**config.mk**
```make
export PLATFORM = ihp-sg13g2
export DESIGN_NAME = mem_arbiter_flat
export DESIGN_NICKNAME = d
export VERILOG_FILES = /design/src/rtl/mem_arbiter_if.sv /design/src/rtl/mem_arbiter.sv /design/src/flat_wrapper.sv
export SDC_FILE = /design/constraint.sdc
export NUM_CORES = 1
export LEC_CHECK = 0
export BUFFER_PORTS_ARGS = -buffer_cell sg13g2_buf_2
export CORE_UTILIZATION = 40
export DETAILED_ROUTE_END_ITERATION = 10
export GPL_ROUTABILITY_DRIVEN = 1
export GPL_TIMING_DRIVEN = 0
export MAX_ROUTING_LAYER = Metal4
export PLACE_DENSITY_LB_ADDON = 0.08
export SYNTH_ARGS = -nofsm -noshare
export SYNTH_HDL_FRONTEND = slang
export SYNTH_SLANG_ARGS = --single-unit
export TNS_END_PERCENT = 30
```
**constraint.sdc**
```tcl
create_clock -name CLK -period 1.27 [get_ports CLK]
set_input_delay 0.127 -clock CLK [delete_from_list [all_inputs] [get_ports CLK]]
set_output_delay 0.127 -clock CLK [all_outputs]
set_load 0.02 [all_outputs]
```
**src/rtl/mem_arbiter_if.sv**
```systemverilog
// mem_arbiter_if
//   Bundles the icache, dcache and RAM side signals of the memory arbiter.
//   slave  : the arbiter's view (cache requests and RAM data in; waits, loads and RAM controls out)
//   master : the environment's view (caches plus RAM), directions mirrored
//   icache : iREN, iaddr -> ; <- iwait, iload
//   dcache : dREN, dWEN, daddr, dstore -> ; <- dwait, dload
//   RAM    : <- ramREN, ramWEN, ramaddr, ramstore ; ramload, ram_ready ->
interface mem_arbiter_if;
  logic        iREN;
  logic [31:0] iaddr;
  logic        iwait;
  logic [31:0] iload;

  logic        dREN;
  logic        dWEN;
  logic [31:0] daddr;
  logic [31:0] dstore;
  logic        dwait;
  logic [31:0] dload;

  logic        ramREN;
  logic        ramWEN;
  logic [31:0] ramaddr;
  logic [31:0] ramstore;
  logic [31:0] ramload;
  logic        ram_ready;

  modport slave (
    input  iREN, iaddr, dREN, dWEN, daddr, dstore, ramload, ram_ready,
    output iwait, iload, dwait, dload, ramREN, ramWEN, ramaddr, ramstore
  );

  modport master (
    output iREN, iaddr, dREN, dWEN, daddr, dstore, ramload, ram_ready,
    input  iwait, iload, dwait, dload, ramREN, ramWEN, ramaddr, ramstore
  );
endinterface

```
**src/rtl/mem_arbiter.sv**
```systemverilog
// mem_arbiter
//   Arbitrates icache and dcache word accesses onto a single-ported RAM.
//   dcache has priority; a dcache word-0 access locks out the icache until the
//   matching word-1 access completes so a two-word block is never split.
//   Each access is registered onto the RAM port, completes on ram_ready or on
//   a timeout, and releases the winning cache's wait low for one cycle.
//
// Ports:
//   CLK, nRST  clock, asynchronous active-low reset
//   bus        mem_arbiter_if.slave (cache request/response and RAM port)
//   arb_err    sticky, set whenever an access times out
//
// Parameters:
//   TIMEOUT_CYCLES  max cycles spent in an access state (1..255)
//   ERR_WORD        load value returned on a timed-out access
//
// Optional feature (macro ARB_FAIR_EN):
//   After three consecutive dcache grants made while the icache was
//   requesting, the next IDLE grant goes to the icache (when not block-locked).
//   Undefined: strict dcache priority.
//
// state  | meaning
// IDLE   | no access in flight, choose a requester
// D_ACC  | dcache access driven on RAM, waiting for ram_ready / timeout
// I_ACC  | icache access driven on RAM, waiting for ram_ready / timeout
// D_DONE | dwait low for this single cycle
// I_DONE | iwait low for this single cycle
module mem_arbiter #(
  parameter int unsigned TIMEOUT_CYCLES = 255,
  parameter logic [31:0] ERR_WORD       = 32'hBAD1BAD1
) (
  input  logic         CLK,
  input  logic         nRST,
  mem_arbiter_if.slave bus,
  output logic         arb_err
);

  typedef enum logic [2:0] {IDLE, D_ACC, I_ACC, D_DONE, I_DONE} state_t;

  localparam logic [7:0] TO_LIM = 8'(TIMEOUT_CYCLES);

  state_t      state, state_nxt;
  logic [7:0]  cnt;
  logic        blk_lock;
  logic        ram_ren, ram_wen;
  logic [31:0] ram_addr, ram_store;
  logic [31:0] iload_r, dload_r;

  logic grant_d, grant_i;
  logic acc_ready, acc_timeout, acc_end;
  logic in_acc;
  logic fair_pick_i;

  assign in_acc  = (state == D_ACC) || (state == I_ACC);
  assign acc_end = acc_ready || acc_timeout;

`ifdef ARB_FAIR_EN
  logic [1:0] fair_cnt;

  assign fair_pick_i = (fair_cnt == 2'd3) && !blk_lock && bus.iREN;

  // Counts dcache grants won while the icache was also asking; saturates at 3.
  always_ff @(posedge CLK or negedge nRST) begin
    if (!nRST) begin
      fair_cnt <= 2'd0;
    end else if (grant_i) begin
      fair_cnt <= 2'd0;
    end else if (grant_d) begin
      if (!bus.iREN)
        fair_cnt <= 2'd0;
      else if (fair_cnt != 2'd3)
        fair_cnt <= fair_cnt + 2'd1;
    end
  end
`else
  assign fair_pick_i = 1'b0;
`endif

  always_ff @(posedge CLK or negedge nRST) begin
    if (!nRST)
      state <= IDLE;
    else
      state <= state_nxt;
  end

  always_comb begin
    state_nxt   = state;
    grant_d     = 1'b0;
    grant_i     = 1'b0;
    acc_ready   = 1'b0;
    acc_timeout = 1'b0;
    case (state)
      IDLE: begin
        if (fair_pick_i) begin
          grant_i   = 1'b1;
          state_nxt = I_ACC;
        end else if (bus.dREN || bus.dWEN) begin
          grant_d   = 1'b1;
          state_nxt = D_ACC;
        end else if (bus.iREN && !blk_lock) begin
          grant_i   = 1'b1;
          state_nxt = I_ACC;
        end
      end
      D_ACC, I_ACC: begin
        // A ready arriving on the last allowed cycle still wins over the timeout.
        if (bus.ram_ready)
          acc_ready = 1'b1;
        else if (cnt + 8'd1 == TO_LIM)
          acc_timeout = 1'b1;
        if (acc_ready || acc_timeout)
          state_nxt = (state == D_ACC) ? D_DONE : I_DONE;
      end
      D_DONE, I_DONE: state_nxt = IDLE;
      default:        state_nxt = IDLE;
    endcase
  end

  always_ff @(posedge CLK or negedge nRST) begin
    if (!nRST) begin
      cnt       <= 8'd0;
      blk_lock  <= 1'b0;
      arb_err   <= 1'b0;
      ram_ren   <= 1'b0;
      ram_wen   <= 1'b0;
      ram_addr  <= 32'd0;
      ram_store <= 32'd0;
      iload_r   <= 32'd0;
      dload_r   <= 32'd0;
    end else begin
      cnt <= (in_acc && !acc_end) ? cnt + 8'd1 : 8'd0;

      if (grant_d) begin
        ram_ren   <= bus.dREN;
        ram_wen   <= bus.dWEN;
        ram_addr  <= bus.daddr;
        ram_store <= bus.dstore;
      end else if (grant_i) begin
        ram_ren  <= 1'b1;
        ram_wen  <= 1'b0;
        ram_addr <= bus.iaddr;
      end

      if (acc_end) begin
        ram_ren <= 1'b0;
        ram_wen <= 1'b0;
        if (state == D_ACC) begin
          // Word 0 of a block locks out the icache until word 1 is done.
          blk_lock <= ~ram_addr[2];
          if (acc_timeout)
            dload_r <= ERR_WORD;
          else if (ram_ren)
            dload_r <= bus.ramload;
        end else begin
          if (acc_timeout)
            iload_r <= ERR_WORD;
          else
            iload_r <= bus.ramload;
        end
      end

      if (acc_timeout)
        arb_err <= 1'b1;
    end
  end

  assign bus.iwait    = (state != I_DONE);
  assign bus.dwait    = (state != D_DONE);
  assign bus.iload    = iload_r;
  assign bus.dload    = dload_r;
  assign bus.ramREN   = ram_ren;
  assign bus.ramWEN   = ram_wen;
  assign bus.ramaddr  = ram_addr;
  assign bus.ramstore = ram_store;

endmodule

```
**src/flat_wrapper.sv**
```systemverilog
// flat-port wrapper written by rule: the top's interface ports become plain ports
module mem_arbiter_flat 
#(
  parameter int unsigned TIMEOUT_CYCLES = 255,
  parameter logic [31:0] ERR_WORD       = 32'hBAD1BAD1
)
  (CLK, nRST, arb_err, bus_iREN, bus_iaddr, bus_dREN, bus_dWEN, bus_daddr, bus_dstore, bus_ramload, bus_ram_ready, bus_iwait, bus_iload, bus_dwait, bus_dload, bus_ramREN, bus_ramWEN, bus_ramaddr, bus_ramstore);
  mem_arbiter_if bus_i ();
  input  logic CLK;
  input  logic nRST;
  output logic arb_err;
  input wire logic [$bits(bus_i.iREN)-1:0] bus_iREN;
  input wire logic [$bits(bus_i.iaddr)-1:0] bus_iaddr;
  input wire logic [$bits(bus_i.dREN)-1:0] bus_dREN;
  input wire logic [$bits(bus_i.dWEN)-1:0] bus_dWEN;
  input wire logic [$bits(bus_i.daddr)-1:0] bus_daddr;
  input wire logic [$bits(bus_i.dstore)-1:0] bus_dstore;
  input wire logic [$bits(bus_i.ramload)-1:0] bus_ramload;
  input wire logic [$bits(bus_i.ram_ready)-1:0] bus_ram_ready;
  output wire logic [$bits(bus_i.iwait)-1:0] bus_iwait;
  output wire logic [$bits(bus_i.iload)-1:0] bus_iload;
  output wire logic [$bits(bus_i.dwait)-1:0] bus_dwait;
  output wire logic [$bits(bus_i.dload)-1:0] bus_dload;
  output wire logic [$bits(bus_i.ramREN)-1:0] bus_ramREN;
  output wire logic [$bits(bus_i.ramWEN)-1:0] bus_ramWEN;
  output wire logic [$bits(bus_i.ramaddr)-1:0] bus_ramaddr;
  output wire logic [$bits(bus_i.ramstore)-1:0] bus_ramstore;
  assign bus_i.iREN = bus_iREN;
  assign bus_i.iaddr = bus_iaddr;
  assign bus_i.dREN = bus_dREN;
  assign bus_i.dWEN = bus_dWEN;
  assign bus_i.daddr = bus_daddr;
  assign bus_i.dstore = bus_dstore;
  assign bus_i.ramload = bus_ramload;
  assign bus_i.ram_ready = bus_ram_ready;
  assign bus_iwait = bus_i.iwait;
  assign bus_iload = bus_i.iload;
  assign bus_dwait = bus_i.dwait;
  assign bus_dload = bus_i.dload;
  assign bus_ramREN = bus_i.ramREN;
  assign bus_ramWEN = bus_i.ramWEN;
  assign bus_ramaddr = bus_i.ramaddr;
  assign bus_ramstore = bus_i.ramstore;
  mem_arbiter #(.TIMEOUT_CYCLES(TIMEOUT_CYCLES), .ERR_WORD(ERR_WORD)) u_core (.CLK(CLK), .nRST(nRST), .bus(bus_i), .arb_err(arb_err));
endmodule
```
### Word-level counts from Yosys, hierarchy flattened

Cells that the tools add are included.

* add/subtract/negate cells: 1
* equal/unequal tests: 7
* multiplexer cells: 29
* bitwise logic cells: 2
* reductions and logical operators: 17

Operator list (number)
* $mux W32: 5
* $mux W1: 18
* $mux W3: 4
* $add A8 B1 Y8 const B: 1
* $eq A8 B8 Y1 const B: 1
* $mux W8: 1
* $pmux W3 S2: 1
* $reduce_and A2 Y1: 3
* $logic_or A1 B1 Y1: 4
* $reduce_bool A2 Y1: 2
* $eq A3 B1 Y1 const B: 1
* $eq A3 B2 Y1 const B: 1
* $logic_not A3 Y1: 1
* $ne A3 B1 Y1 const B: 1
* $ne A3 B2 Y1 const B: 1
* $ne A3 B3 Y1 const B: 1
* $reduce_and A3 Y1: 1
* $reduce_bool A3 Y1: 1
* $logic_and A1 B1 Y1: 2
* $logic_not A1 Y1: 2
* $ne A2 B1 Y1 const B: 1
* $not A1 Y1: 2
* $reduce_or A2 Y1: 1

* flip-flop bits (word level): 143
* bits of input ports: 134
* output and inout bits: 133
* word-level logic and storage cells: 66

### Logic depth before layout (Yosys ltp)

Gate-level depths: netlist (run 1).

* word-level depth: 10
* depth in mapped cells: 8
* depth with buffers taken out: 4

### Worst setup path before layout (run 1)

OpenSTA, ideal clock, no wires.

* path type: flip-flop to flip-flop
* start: reg u_core.cnt[2]
* end: reg u_core.dload_r[10] (netlist: u_core.bus.dload[10])
* setup time: 0.122 ns
* arrival time: 0.948 ns
* data required time: 1.148 ns
* path slack: 0.200 ns
* cell stages (with the launch flop): 7
* path buffers: 2
* period minus slack after synthesis: 1.070 ns
* cell sequence: dfrbpq_1 nand4_1 nor3_2 and4_1 buf_8 buf_8 a21oi_1

* word-level cells in the longest chain between the ends: 8
* elaborated cells on any way between the ends: 10
* those cells by class: add/sub: 1; eq/ne: 1; mux: 5; reduce/logical: 3

RTL lines
* start, declared: line mem_arbiter.sv:43 `logic [7:0] cnt;`
* start signal, assigned: line mem_arbiter.sv:131 `cnt <= (in_acc && !acc_end) ? cnt + 8'd1 : 8'd0;`
* $add A8 B1 Y8 *: line mem_arbiter.sv:109 `else if (cnt + 8'd1 == TO_LIM)`
* $eq A8 B8 Y1 *: line mem_arbiter.sv:109
* $mux W1 *: line mem_arbiter.sv:109
* $mux W1 *: line mem_arbiter.sv:107 `if (bus.ram_ready)`
* $mux W1 * (2 in series): line mem_arbiter.sv:92 `case (state)`
* $reduce_bool A2 Y1 (no source line) or $logic_or A1 B1 Y1 (tied branches)
* $reduce_and A3 Y1 (no source line)
* end signal, assigned: line mem_arbiter.sv:153 `dload_r <= bus.ramload;`
* end, declared: line mem_arbiter.sv:47 `logic [31:0] iload_r, dload_r;`

Every way passes the cells marked *; elsewhere a longest branch is shown, timed or not. The select of a mux whose other input is x is not followed.
A chain may end at the register's enable or synchronous reset.

### Final worst setup path (run 1)

* start: reg u_core.cnt[1]
* end: reg u_core.iload_r[19] (netlist: u_core.bus.iload[19])

* word-level cells in the longest chain between the ends: 8
* elaborated cells on any way between the ends: 9
* those cells by class: add/sub: 1; eq/ne: 1; mux: 5; reduce/logical: 2

RTL lines
* $add A8 B1 Y8 *: line mem_arbiter.sv:109
* $eq A8 B8 Y1 *: line mem_arbiter.sv:109
* $mux W1 *: line mem_arbiter.sv:109
* $mux W1 *: line mem_arbiter.sv:107
* $mux W1 * (2 in series): line mem_arbiter.sv:92
* $logic_or A1 B1 Y1: line mem_arbiter.sv:55 `assign acc_end = acc_ready || acc_timeout;`
* $reduce_and A2 Y1 (no source line)
* end signal, assigned: line mem_arbiter.sv:158 `iload_r <= bus.ramload;`
* end, declared: line mem_arbiter.sv:47

Marked as above.

==> flow_metrics.env, run 1 <==
export IMPL_rsz0062_at_grt="yes"
export IMPL_synth_area_sq_mm=0.0112
export IMPL_setup_slack_ps=49.5
export IMPL_slew_headroom=0.897
export IMPL_syn_area_per_cell_sq_um=19.8
export IMPL_reg2reg_from="u_core.cnt[1]$_DFF_PN0_"
export IMPL_tapCellCount=0
export IMPL_filler_cell_count=1210
export IMPL_grt_pass1_vias=6633
export IMPL_setup_worst_path_class="reg -> reg"
export IMPL_path_delay_family="buffers and inverters"
export IMPL_p_leak_nw=758
export IMPL_final_cell_mix="284 x buf_2, 137 x dfrbpq_1, 126 x dlygate4sd3_1, 77 x buf_1, 57 x inv_1"
export IMPL_tightest_slew_ps=258
export IMPL_setup_viol=0
export IMPL_period_share=0.961
export IMPL_port_buffers=265
export IMPL_syn_inst=566
export IMPL_synth_seq_cells=143
export IMPL_cp_num_buf_inv=4
export IMPL_cp_max_fo=8
export IMPL_start_util=0.413
export IMPL_vias=6246
export IMPL_violations="fanout limit"
export IMPL_cp_start_kind="flop"
export IMPL_post_place_ws_ps=-339
export IMPL_cts_root_buf="buf_8"
export IMPL_whs_endpoint="u_core.bus.ramaddr[27]$_DFFE_PN0P_"
export IMPL_gp_congestion=0.829
export IMPL_cp_arrival_ps=1470
export IMPL_end_kind="flop"
export IMPL_die_w_um=202
export IMPL_firstDrtPassIters=5
export IMPL_total_power_mw=21.3
export IMPL_areaGrowthSynthToFinish_pct=61.6
export IMPL_holdPathStages=3
export IMPL_dp_hpwl_um=22900
export IMPL_hold_viol_final=0
export IMPL_wl_per_cell_um=29.6
export IMPL_synthDistinctLibCells=29
export IMPL_cts_path_max_buffers=3
export IMPL_drv_fanout=1
export IMPL_die_h_um=202
export IMPL_worstPathRequired_ps=1520
export IMPL_layout_commonest_cell="buf_2"
export IMPL_max_freq_mhz=819
export IMPL_ys_warn_count=1
export IMPL_grt_ovfl_total=0
export IMPL_dr_first_iter_drc_count=326
export IMPL_yosysSeqAreaShare=0.625
export IMPL_ant_nets=0
export IMPL_wirelength_um=32600
export IMPL_drive_gt1_frac=0.347
export IMPL_antenna_found_initial=0
export IMPL_reg2reg_to="u_core.bus.iload[19]$_DFFE_PN0P_"
export IMPL_finClkSkew_ps=6.61
export IMPL_rows=43
export IMPL_ir_drop_mv=10.2
export IMPL_post_route_min_period_ps=1220
export IMPL_synth_nets=700
export IMPL_grtUsageTotal=0.144
export IMPL_clkSinkCount=143
export IMPL_cts_max_level=5
export IMPL_die_area_sq_mm=0.0410
export IMPL_drc=0
export IMPL_boundaryPins=267
export IMPL_vias_per_cell=5.66
export IMPL_insertedDiodeCount=0
export IMPL_clkLatencyLatePin_ps=370
export IMPL_crit_chain="nand4_1, nor3_2, buf_2, o21ai_1, buf_4, buf_8, buf_4, a21o_1"
export IMPL_holdWs_ps=20.3
export IMPL_ff2ff_setup_slack_ps=50
export IMPL_grt_pass1_wl_um=48200
export IMPL_cts_made_buffers=49
export IMPL_coreArea_sq_mm=0.0272
export IMPL_worst_path_most_repeated_cell="buf_4"
export IMPL_hold_start="bus_daddr[27]"
export IMPL_critPathMaxStageDelay_ps=190
export IMPL_cts_tree="built"
export IMPL_hold_path_class="in -> reg"
export IMPL_cts_clk_slew_worst_paths_ps=30
export IMPL_power_density_mw_per_mm2=1180
export IMPL_crit_path_top_delay_cell="dfrbpq_2"
export IMPL_status="finished, violations left"
export IMPL_final_nets=1225
export IMPL_reg2reg_depth=8
export IMPL_slew_violations=0
export IMPL_max_cap_viol_count=0
export IMPL_grt_max_degree=17
## cell usage after synthesis (all sizes together)
master | n | share of area
nor2b | 1 | 0.00081
nand3b | 1 | 0.0011
nand4 | 3 | 0.0029
and4 | 1 | 0.0013
xnor2 | 6 | 0.0078
mux2 | 33 | 0.053
a21o | 15 | 0.017
nand3 | 2 | 0.0016
o21ai | 55 | 0.045
nor3 | 7 | 0.0076
or2 | 3 | 0.0026
nand2b | 17 | 0.014
and2 | 34 | 0.028
inv | 42 | 0.020
a22oi | 51 | 0.049
and3 | 1 | 0.0011
buf | 45 | 0.048
nor2 | 36 | 0.023
dfrbpq | 143 | 0.63
nand2 | 51 | 0.033
xor2 | 2 | 0.0026
a21oi | 15 | 0.012
a221oi | 2 | 0.0026
## what timing repair did
action / CTS / global route
hold buffers: 122 / 4
endpoints found under the setup margin: 79 / 106
setup buffers: 23 / 9
endpoints found under the hold margin: 111 / 4
pin swaps: 4 / 8
resized for setup: 30 / 34
## kinds of logic (layout without fill, tap and decap cells)
kind of cell,count (synthesis),after routing,share of synthesized area
mux,33,33,0.0534
flops,143,143,0.625
simple gates,157,157,0.117
compound gates,138,138,0.126
xor+xnor,8,8,0.0104
buf+inv,87,625,0.0688
## final cells by class
| type | count | area [sq um] | share of cell area |
|---|---|---|---|
| buffer | 44 | 570 | 0.0315 |
| clock buffer | 49 | 1500 | 0.0830 |
| clock inverter | 15 | 81.6 | 0.00451 |
| inverter | 42 | 229 | 0.0126 |
| multi-input combinational | 336 | 3470 | 0.191 |
| sequential | 143 | 7020 | 0.387 |
| timing repair buffer | 475 | 5250 | 0.290 |
## flip-flops by register name, indices dropped and copies added (netlist names)
| name | cells |
|---|---|
| u_core.blk_lock | 1 |
| u_core.cnt | 8 |
| u_core.arb_err | 1 |
| u_core.bus.ramREN | 1 |
| u_core.state | 3 |
| u_core.bus.iload | 32 |
| u_core.bus.ramaddr | 32 |
| u_core.bus.dload | 32 |
| u_core.bus.ramWEN | 1 |
| u_core.bus.ramstore | 32 |
## through the flow
step	utilization	std cells	setup TNS [ps]	instance area (sq um)
2_1_floorplan	-	566	0	11200
3_3_place_gp	0.501	831	-110690	13600
3_5_place_dp	0.516	887	-13930	14000
5_1_grt	0.667	1104	-870	18100
4_1_cts	0.658	1096	0	17900
6_report	0.667	1104	0	18100
## worst max-delay path by stage
stage / endpoint / cells past startpoint / startpoint
after detailed placement: u_core.bus.dload[27]$_DFFE_PN0P_ / 8 / u_core.cnt[2]$_DFF_PN0_
after global routing: u_core.bus.iload[25]$_DFFE_PN0P_ / 8 / u_core.cnt[2]$_DFF_PN0_
final: u_core.bus.iload[19]$_DFFE_PN0P_ / 8 / u_core.cnt[1]$_DFF_PN0_
after global placement: u_core.bus.dload[27]$_DFFE_PN0P_ / 1 / nRST
after floorplan: u_core.bus.dload[10]$_DFFE_PN0P_ / 6 / u_core.cnt[2]$_DFF_PN0_
after CTS: u_core.bus.dload[26]$_DFFE_PN0P_ / 10 / u_core.state[1]$_DFFE_PN0P_
## routing by layer
metal	global-route usage	wire (um)	vias to the layer above
Metal5	-	0	-
Metal1	-	-	3089
Metal4	0.00356	1270	0
Metal3	0.161	14400	188
Metal2	0.262	17000	2969
## tightest hold or removal path, cell delays in order
cell,delay (ps)
buf_2,60
a22oi_1,90
o21ai_1,70
## power breakdown
part           internal (mW)  switching (mW)  total, mW
Clock                   3.76            1.61       5.38
Combinational           2.96            3.38       6.34
Sequential              8.90           0.684       9.58
No activity file was read; power rests on OpenSTA's default activity.
==> run 2, diff against run 1 <==
--- a/config.mk
+++ b/config.mk
@@ -5,7 +5,8 @@
 export SDC_FILE = /design/constraint.sdc
 export NUM_CORES = 1
 export LEC_CHECK = 0
-export BUFFER_PORTS_ARGS = -buffer_cell sg13g2_buf_2
+export BUFFER_PORTS_ARGS = -buffer_cell sg13g2_buf_4
+export CORE_ASPECT_RATIO = 1.25
 export CORE_UTILIZATION = 40
 export DETAILED_ROUTE_END_ITERATION = 10
 export GPL_ROUTABILITY_DRIVEN = 1
==> run 2 against run 1 <==
The flow finishes with violations (fanout limit, setup timing). Final cell count down 0.27%. Highest routed layer unchanged. Count of clock-buffer cells in the layout unchanged. Die area up 0.18%.
==> flow_metrics.env, run 2 (synthesis gave the netlist of run 1 again) <==
export IMPL_worstPathRequired_ps=1520
export IMPL_grt_ovfl_total=0
export IMPL_drc=0
export IMPL_start_util=0.405
export IMPL_grtUsagemetal3=0.153
export IMPL_critPathMaxStageDelay_ps=190
export IMPL_crit_chain="nand4_1, buf_1, buf_1, buf_1, buf_1, buf_1, buf_1, buf_1, buf_1, buf_1, buf_2, nor2_2, nor3_2"
export IMPL_cp_arrival_ps=1570
export IMPL_fin_cells=1101
export IMPL_power_share_combinational=0.323
export IMPL_place_inst=887
export IMPL_coreArea_sq_mm=0.0276
export IMPL_die_w_um=185
export IMPL_hold_path_class="in -> reg"
export IMPL_cts_made_buffers=49
export IMPL_grt_util_metal4=0.00493
export IMPL_reg2reg_from="u_core.cnt[2]$_DFF_PN0_"
export IMPL_slew_violations=0
export IMPL_violations="fanout limit, setup timing"
export IMPL_cp_start_kind="flop"
export IMPL_die_h_um=222
export IMPL_final_cell_mix="280 x buf_4, 139 x dfrbpq_1, 124 x dlygate4sd3_1, 69 x buf_1, 57 x inv_1"
export IMPL_vias=6120
export IMPL_firstDrtPassIters=5
export IMPL_max_freq_mhz=757
export IMPL_p_leak_nw=741
export IMPL_post_route_min_period_ps=1320
export IMPL_die_area_sq_mm=0.0410
export IMPL_setup_viol=21
export IMPL_insertedDiodeCount=0
export IMPL_holdPathStages=3
export IMPL_power_density_mw_per_mm2=1130
export IMPL_tightest_slew_ps=260
export IMPL_dr_first_iter_drc_count=352
export IMPL_end_kind="flop"
export IMPL_period_share=1.04
export IMPL_clkPwrFrac=0.242
export IMPL_sw_frac_of_total=0.258
export IMPL_fin_util=0.708
export IMPL_rows=49
export IMPL_finClkSkew_ps=6.21
export IMPL_ff2ff_setup_slack_ps=-50
export IMPL_crit_path_top_delay_cell="dfrbpq_2"
export IMPL_grtUsageTotal=0.142
export IMPL_antenna_found_initial=0
export IMPL_reg2reg_depth=13
export IMPL_internal_power_mw=16.5
export IMPL_p_switching_mw=5.73
export IMPL_grt_pass1_wl_um=47500
export IMPL_gp_congestion=0.766
export IMPL_cp_max_fo=3
export IMPL_setup_slack_ps=-51.5
export IMPL_wl_per_cell_um=28.8
export IMPL_worst_path_most_repeated_cell="buf_1"
export IMPL_final_nets=1222
export IMPL_reg2reg_to="u_core.cnt[0]$_DFF_PN0_"
export IMPL_pwr_share_seq=0.434
export IMPL_grt_busiest_layer="Metal2"
export IMPL_ant_nets=0
export IMPL_grt_max_degree=17
export IMPL_clkSinkCount=143
export IMPL_boundaryPins=267
export IMPL_finalSetupTns_ps=-455
export IMPL_grt_pass1_vias=6663
export IMPL_cts_tree="built"
export IMPL_total_power_mw=22.2
export IMPL_tapCellCount=0
export IMPL_holdWs_ps=19.4
export IMPL_areaGrowthSynthToFinish_pct=74.6
export IMPL_port_buffers=265
export IMPL_drive_gt1_frac=0.352
export IMPL_hold_viol_final=0
export IMPL_vias_per_cell=5.56
export IMPL_use_metal2=0.266
export IMPL_ir_drop_mv=9.73
export IMPL_dp_hpwl_um=23100
export IMPL_wirelength_um=31700
export IMPL_slew_headroom=0.896
export IMPL_hold_start="bus_daddr[26]"
export IMPL_layout_commonest_cell="buf_4"
export IMPL_cts_path_max_buffers=3
export IMPL_status="finished, violations left"
export IMPL_whs_endpoint="u_core.bus.ramaddr[26]$_DFFE_PN0P_"
export IMPL_setup_worst_path_class="reg -> reg"
export IMPL_rsz0062_at_grt="yes"
export IMPL_clkLatencyLatePin_ps=370
export IMPL_cts_root_buf="buf_8"
export IMPL_drv_fanout=1
export IMPL_cts_clk_slew_worst_paths_ps=30
export IMPL_max_cap_viol_count=0
export IMPL_cts_max_level=5
==> run 2: changes by cell type in the layout (fill, tap and decap cells not counted), sizes merged <==
cell         previous run  this run
dlygate4sd3           126       124
buf                   442       441
==> run 2: power groups by stage <==
stage | Combinational (mW) | Clock (mW) | Sequential [mW]
after floorplan | 2.18 | 0 | 10.6
after global placement | 6.41 | 0 | 9.63
after detailed placement | 6.63 | 0 | 9.68
after CTS | 7.02 | 5.43 | 9.66
after global routing | 7.70 | 5.67 | 9.81
final | 7.18 | 5.38 | 9.65
==> run 2: cell type report <==
cell class | instances | area, sq um
Clock buffer | 49 | 1500
Timing Repair Buffer | 472 | 6710
Multi-Input combinational cell | 336 | 3470
Clock inverter | 15 | 81.6
Buffer | 44 | 564
Inverter | 42 | 229
Fill cell | 1137 | 8070
Sequential cell | 143 | 7010
==> run 2: worst max-delay path by stage <==
stage / start / endpoint / cells after the start
after floorplan: u_core.cnt[2]$_DFF_PN0_ / u_core.bus.dload[10]$_DFFE_PN0P_ / 6
after global placement: nRST / u_core.bus.dload[11]$_DFFE_PN0P_ / 1
after detailed placement: u_core.state[1]$_DFFE_PN0P_ / u_core.bus.dload[27]$_DFFE_PN0P_ / 10
after CTS: u_core.cnt[5]$_DFF_PN0_ / u_core.bus.iload[28]$_DFFE_PN0P_ / 8
after global routing: u_core.cnt[2]$_DFF_PN0_ / u_core.bus.iload[28]$_DFFE_PN0P_ / 9
final: u_core.cnt[2]$_DFF_PN0_ / u_core.cnt[0]$_DFF_PN0_ / 13
==> run 2: repair_timing <==
action / CTS / global route
gates resized for setup: 31 / 39
endpoints found under the hold margin: 110 / 0
pin swaps: 5 / 25
hold buffers: 124 / 0
setup endpoints to repair: 76 / 110
setup buffers: 16 / 11
gates cloned: 0 / 0
==> run 2: worst max-delay path, delay by kind of cell, from the launching register on <==
| kind | cells | cell delay (ps) |
|---|---|---|
| and+or+nand+nor | 3 | 270 |
| buffers and inverters | 10 | 740 |
| DFF | 1 | 190 |
==> run 2: per-layer routing <==
metal	part of all wire	routed length [um]
Metal2	0.54	17000
Metal4	0.036	1140
Metal3	0.43	13600
Metal5	0	0
==> run 2: metrics by stage <==
stage,instance area (sq um),setup WS [ps]
after floorplan,11200,200
after global placement,15100,-49.3
after detailed placement,15500,-370
after CTS,19300,-9.70
after global routing,19600,-98.8
final,19600,-51.5
==> run 3, diff against run 2 <==
==> constraint.sdc (replaced) <==
create_clock -name CLK -period 1.55 [get_ports CLK]
set_input_delay 0.155 -clock CLK [delete_from_list [all_inputs] [get_ports CLK]]
set_output_delay 0.155 -clock CLK [all_outputs]
set_load 0.02 [all_outputs]
==> run 3 against run 2 <==
The flow finishes with violations (fanout limit). Critical path depth fell by 3. Sequential cell count did not move. Core utilization fell by 3.2 points. Worst setup slack improved by 160 ps. Combinational power fell by 22%. Power fell by 20%. Sequential power fell by 18%. Worst hold slack got worse by 6.1 ps. Die area did not move. Sequential share of layout area rose by 1.6 points. Critical endpoint is now u_core.bus.dload[7]$_DFFE_PN0P_. Largest power group unchanged.
==> flow_metrics.env, run 3 (synthesis gave the netlist of run 1 again) <==
export IMPL_status="finished, violations left"
export IMPL_worst_path_most_repeated_cell="buf_2"
export IMPL_grt_pass1_wl_um=45000
export IMPL_dr_first_iter_drc_count=327
export IMPL_grt_max_degree=17
export IMPL_die_area_sq_mm=0.0410
export IMPL_p_switching_mw=4.58
export IMPL_insertedDiodeCount=0
export IMPL_internal_power_mw=13.3
export IMPL_die_h_um=222
export IMPL_wl_per_cell_um=28.4
export IMPL_areaGrowthSynthToFinish_pct=66.8
export IMPL_hold_viol_final=0
export IMPL_clkLatencyLatePin_ps=370
export IMPL_critPathMaxStageDelay_ps=160
export IMPL_tapCellCount=0
export IMPL_port_buffers=265
export IMPL_final_cell_mix="270 x buf_4, 143 x dfrbpq_1, 99 x dlygate4sd3_1, 72 x buf_1, 57 x inv_1"
export IMPL_boundaryPins=267
export IMPL_setup_viol=0
export IMPL_firstDrtPassIters=4
export IMPL_wirelength_um=30000
export IMPL_ant_nets=0
export IMPL_cts_root_buf="buf_8"
export IMPL_coreArea_sq_mm=0.0276
export IMPL_grtUsageTotal=0.135
export IMPL_p_leak_nw=768
export IMPL_power_share_combinational=0.312
export IMPL_reg2reg_from="u_core.state[1]$_DFFE_PN0P_"
export IMPL_cp_arrival_ps=1680
export IMPL_antenna_found_initial=0
export IMPL_cp_startpoint="u_core.state[1]$_DFFE_PN0P_"
export IMPL_max_freq_mhz=694
export IMPL_dp_hpwl_um=23100
export IMPL_tightest_slew_ps=248
export IMPL_path_delay_family="buffers and inverters"
export IMPL_sw_frac_of_total=0.256
export IMPL_cp_num_buf_inv=6
export IMPL_start_util=0.405
export IMPL_drive_gt1_frac=0.333
export IMPL_drv_fanout=1
export IMPL_cp_num_cells=10
export IMPL_reg2reg_to="u_core.bus.dload[7]$_DFFE_PN0P_"
export IMPL_place_inst=887
export IMPL_ff2ff_setup_slack_ps=110
export IMPL_rows=49
export IMPL_setup_slack_ps=108
export IMPL_vias_per_cell=5.47
export IMPL_cts_path_max_buffers=3
export IMPL_max_cap_viol_count=0
export IMPL_slew_headroom=0.901
export IMPL_crit_chain="buf_2, buf_2, xnor2_1, nor3_2, nand4_1, buf_4, buf_2, buf_16, buf_1, o21ai_1"
export IMPL_finClkSkew_ps=5.10
export IMPL_gp_congestion=0.766
export IMPL_cts_made_buffers=49
export IMPL_clkSinkCount=143
export IMPL_cts_clk_slew_worst_paths_ps=30
export IMPL_grt_ovfl_total=0
export IMPL_drc=0
export IMPL_crit_path_top_delay_cell="dfrbpq_1"
export IMPL_period_share=0.930
export IMPL_post_place_ws_ps=-90.3
export IMPL_clkPwrFrac=0.246
export IMPL_pwr_share_seq=0.442
export IMPL_filler_cell_count=1226
export IMPL_vias=5765
export IMPL_crit_end="u_core.bus.dload[7]$_DFFE_PN0P_"
export IMPL_holdPathStages=3
export IMPL_holdWs_ps=13.3
export IMPL_worstPathRequired_ps=1790
export IMPL_cts_max_level=5
export IMPL_setup_worst_path_class="reg -> reg"
export IMPL_reg2reg_depth=10
export IMPL_rsz0062_at_grt="no"
export IMPL_multiInputGateArea_sq_mm=0.00343
export IMPL_power_density_mw_per_mm2=956
export IMPL_post_route_min_period_ps=1440
export IMPL_fin_cells=1054
export IMPL_violations="fanout limit"
export IMPL_cp_max_fo=8
export IMPL_cp_start_kind="flop"
export IMPL_layout_commonest_cell="buf_4"
export IMPL_die_w_um=185
export IMPL_final_nets=1175
export IMPL_grt_pass1_vias=6336
export IMPL_hold_path_class="in -> reg"
export IMPL_finalSetupTns_ps=0
export IMPL_end_kind="flop"
export IMPL_slew_violations=0
export IMPL_ff_latch_area_sq_mm=0.00701
export IMPL_ir_drop_mv=9.43
export IMPL_cts_tree="built"
==> run 3: changes by cell type in the layout (fill, tap and decap cells not counted), moves of 3 or more <==
cell	delta
dlygate4sd3_1	-25
buf_4	-10
buf_2	-7
buf_8	-6
dfrbpq_1	+4
dfrbpq_2	-4
nor2_1	+4
nor2_2	-4
buf_1	+3
==> run 3: area by class of cell <==
| class | count | area share |
|---|---|---|
| plain buffers | 45 | 0.0290 |
| clock buffers | 49 | 0.0804 |
| clock inverters | 15 | 0.00437 |
| inverters | 42 | 0.0122 |
| multi-input cells | 336 | 0.184 |
| flip-flops and latches | 143 | 0.375 |
| repair buffers | 424 | 0.316 |
==> run 3: power by group through the flow <==
stage	registers (mW)	logic (mW)	clock network, mW
after floorplan	8.65	1.79	0
after global placement	7.89	5.25	0
after detailed placement	7.93	5.43	0
after CTS	7.91	5.62	4.45
after global routing	8.03	6.01	4.64
final	7.90	5.58	4.39
==> run 3: metal layers <==
metal / global-route usage / wire length, um / up-vias
Metal2: 0.250 / 16000 / 2650
Metal5: - / 0 / -
Metal4: 0.00383 / 847 / 0
Metal1: - / - / 3005
Metal3: 0.149 / 13100 / 110
==> run 3: tightest hold or removal path, cell delays in order <==
cell and delay, ps:
buf_4 60, a22oi_1 70, o21ai_1 60
==> run 3: how the worst min path moves through the flow <==
stage	startpoint	to	slack, ps
6_report	bus_iaddr[28]	u_core.bus.ramaddr[28]$_DFFE_PN0P_	10
3_5_place_dp	u_core.bus.ramaddr[20]$_DFFE_PN0P_	u_core.bus.ramaddr[20]$_DFFE_PN0P_	280
3_3_place_gp	u_core.bus.ramaddr[20]$_DFFE_PN0P_	u_core.bus.ramaddr[20]$_DFFE_PN0P_	270
5_1_grt	bus_iaddr[22]	u_core.bus.ramaddr[22]$_DFFE_PN0P_	2
2_1_floorplan	nRST	u_core.arb_err$_DFFE_PN0P_	250
4_1_cts	bus_iaddr[16]	u_core.bus.ramaddr[16]$_DFFE_PN0P_	0.8
==> run 3: metrics by stage <==
stage / utilization / total power [mW] / cell area (sq um)
floorplan: - / 10.4 / 11200
global placement: 0.545 / 13.1 / 15100
detailed placement: 0.559 / 13.4 / 15500
CTS: 0.674 / 18.0 / 18600
global route: 0.676 / 18.7 / 18700
finish: 0.676 / 17.9 / 18700
==> run 3: repair_timing <==
item                       4_1_cts  5_1_grt
setup endpoints to repair        9       31
pin swaps                        2        0
hold endpoints to repair       100        4
resized for setup                2        3
hold buffers                    95        4
setup buffers                    3        0
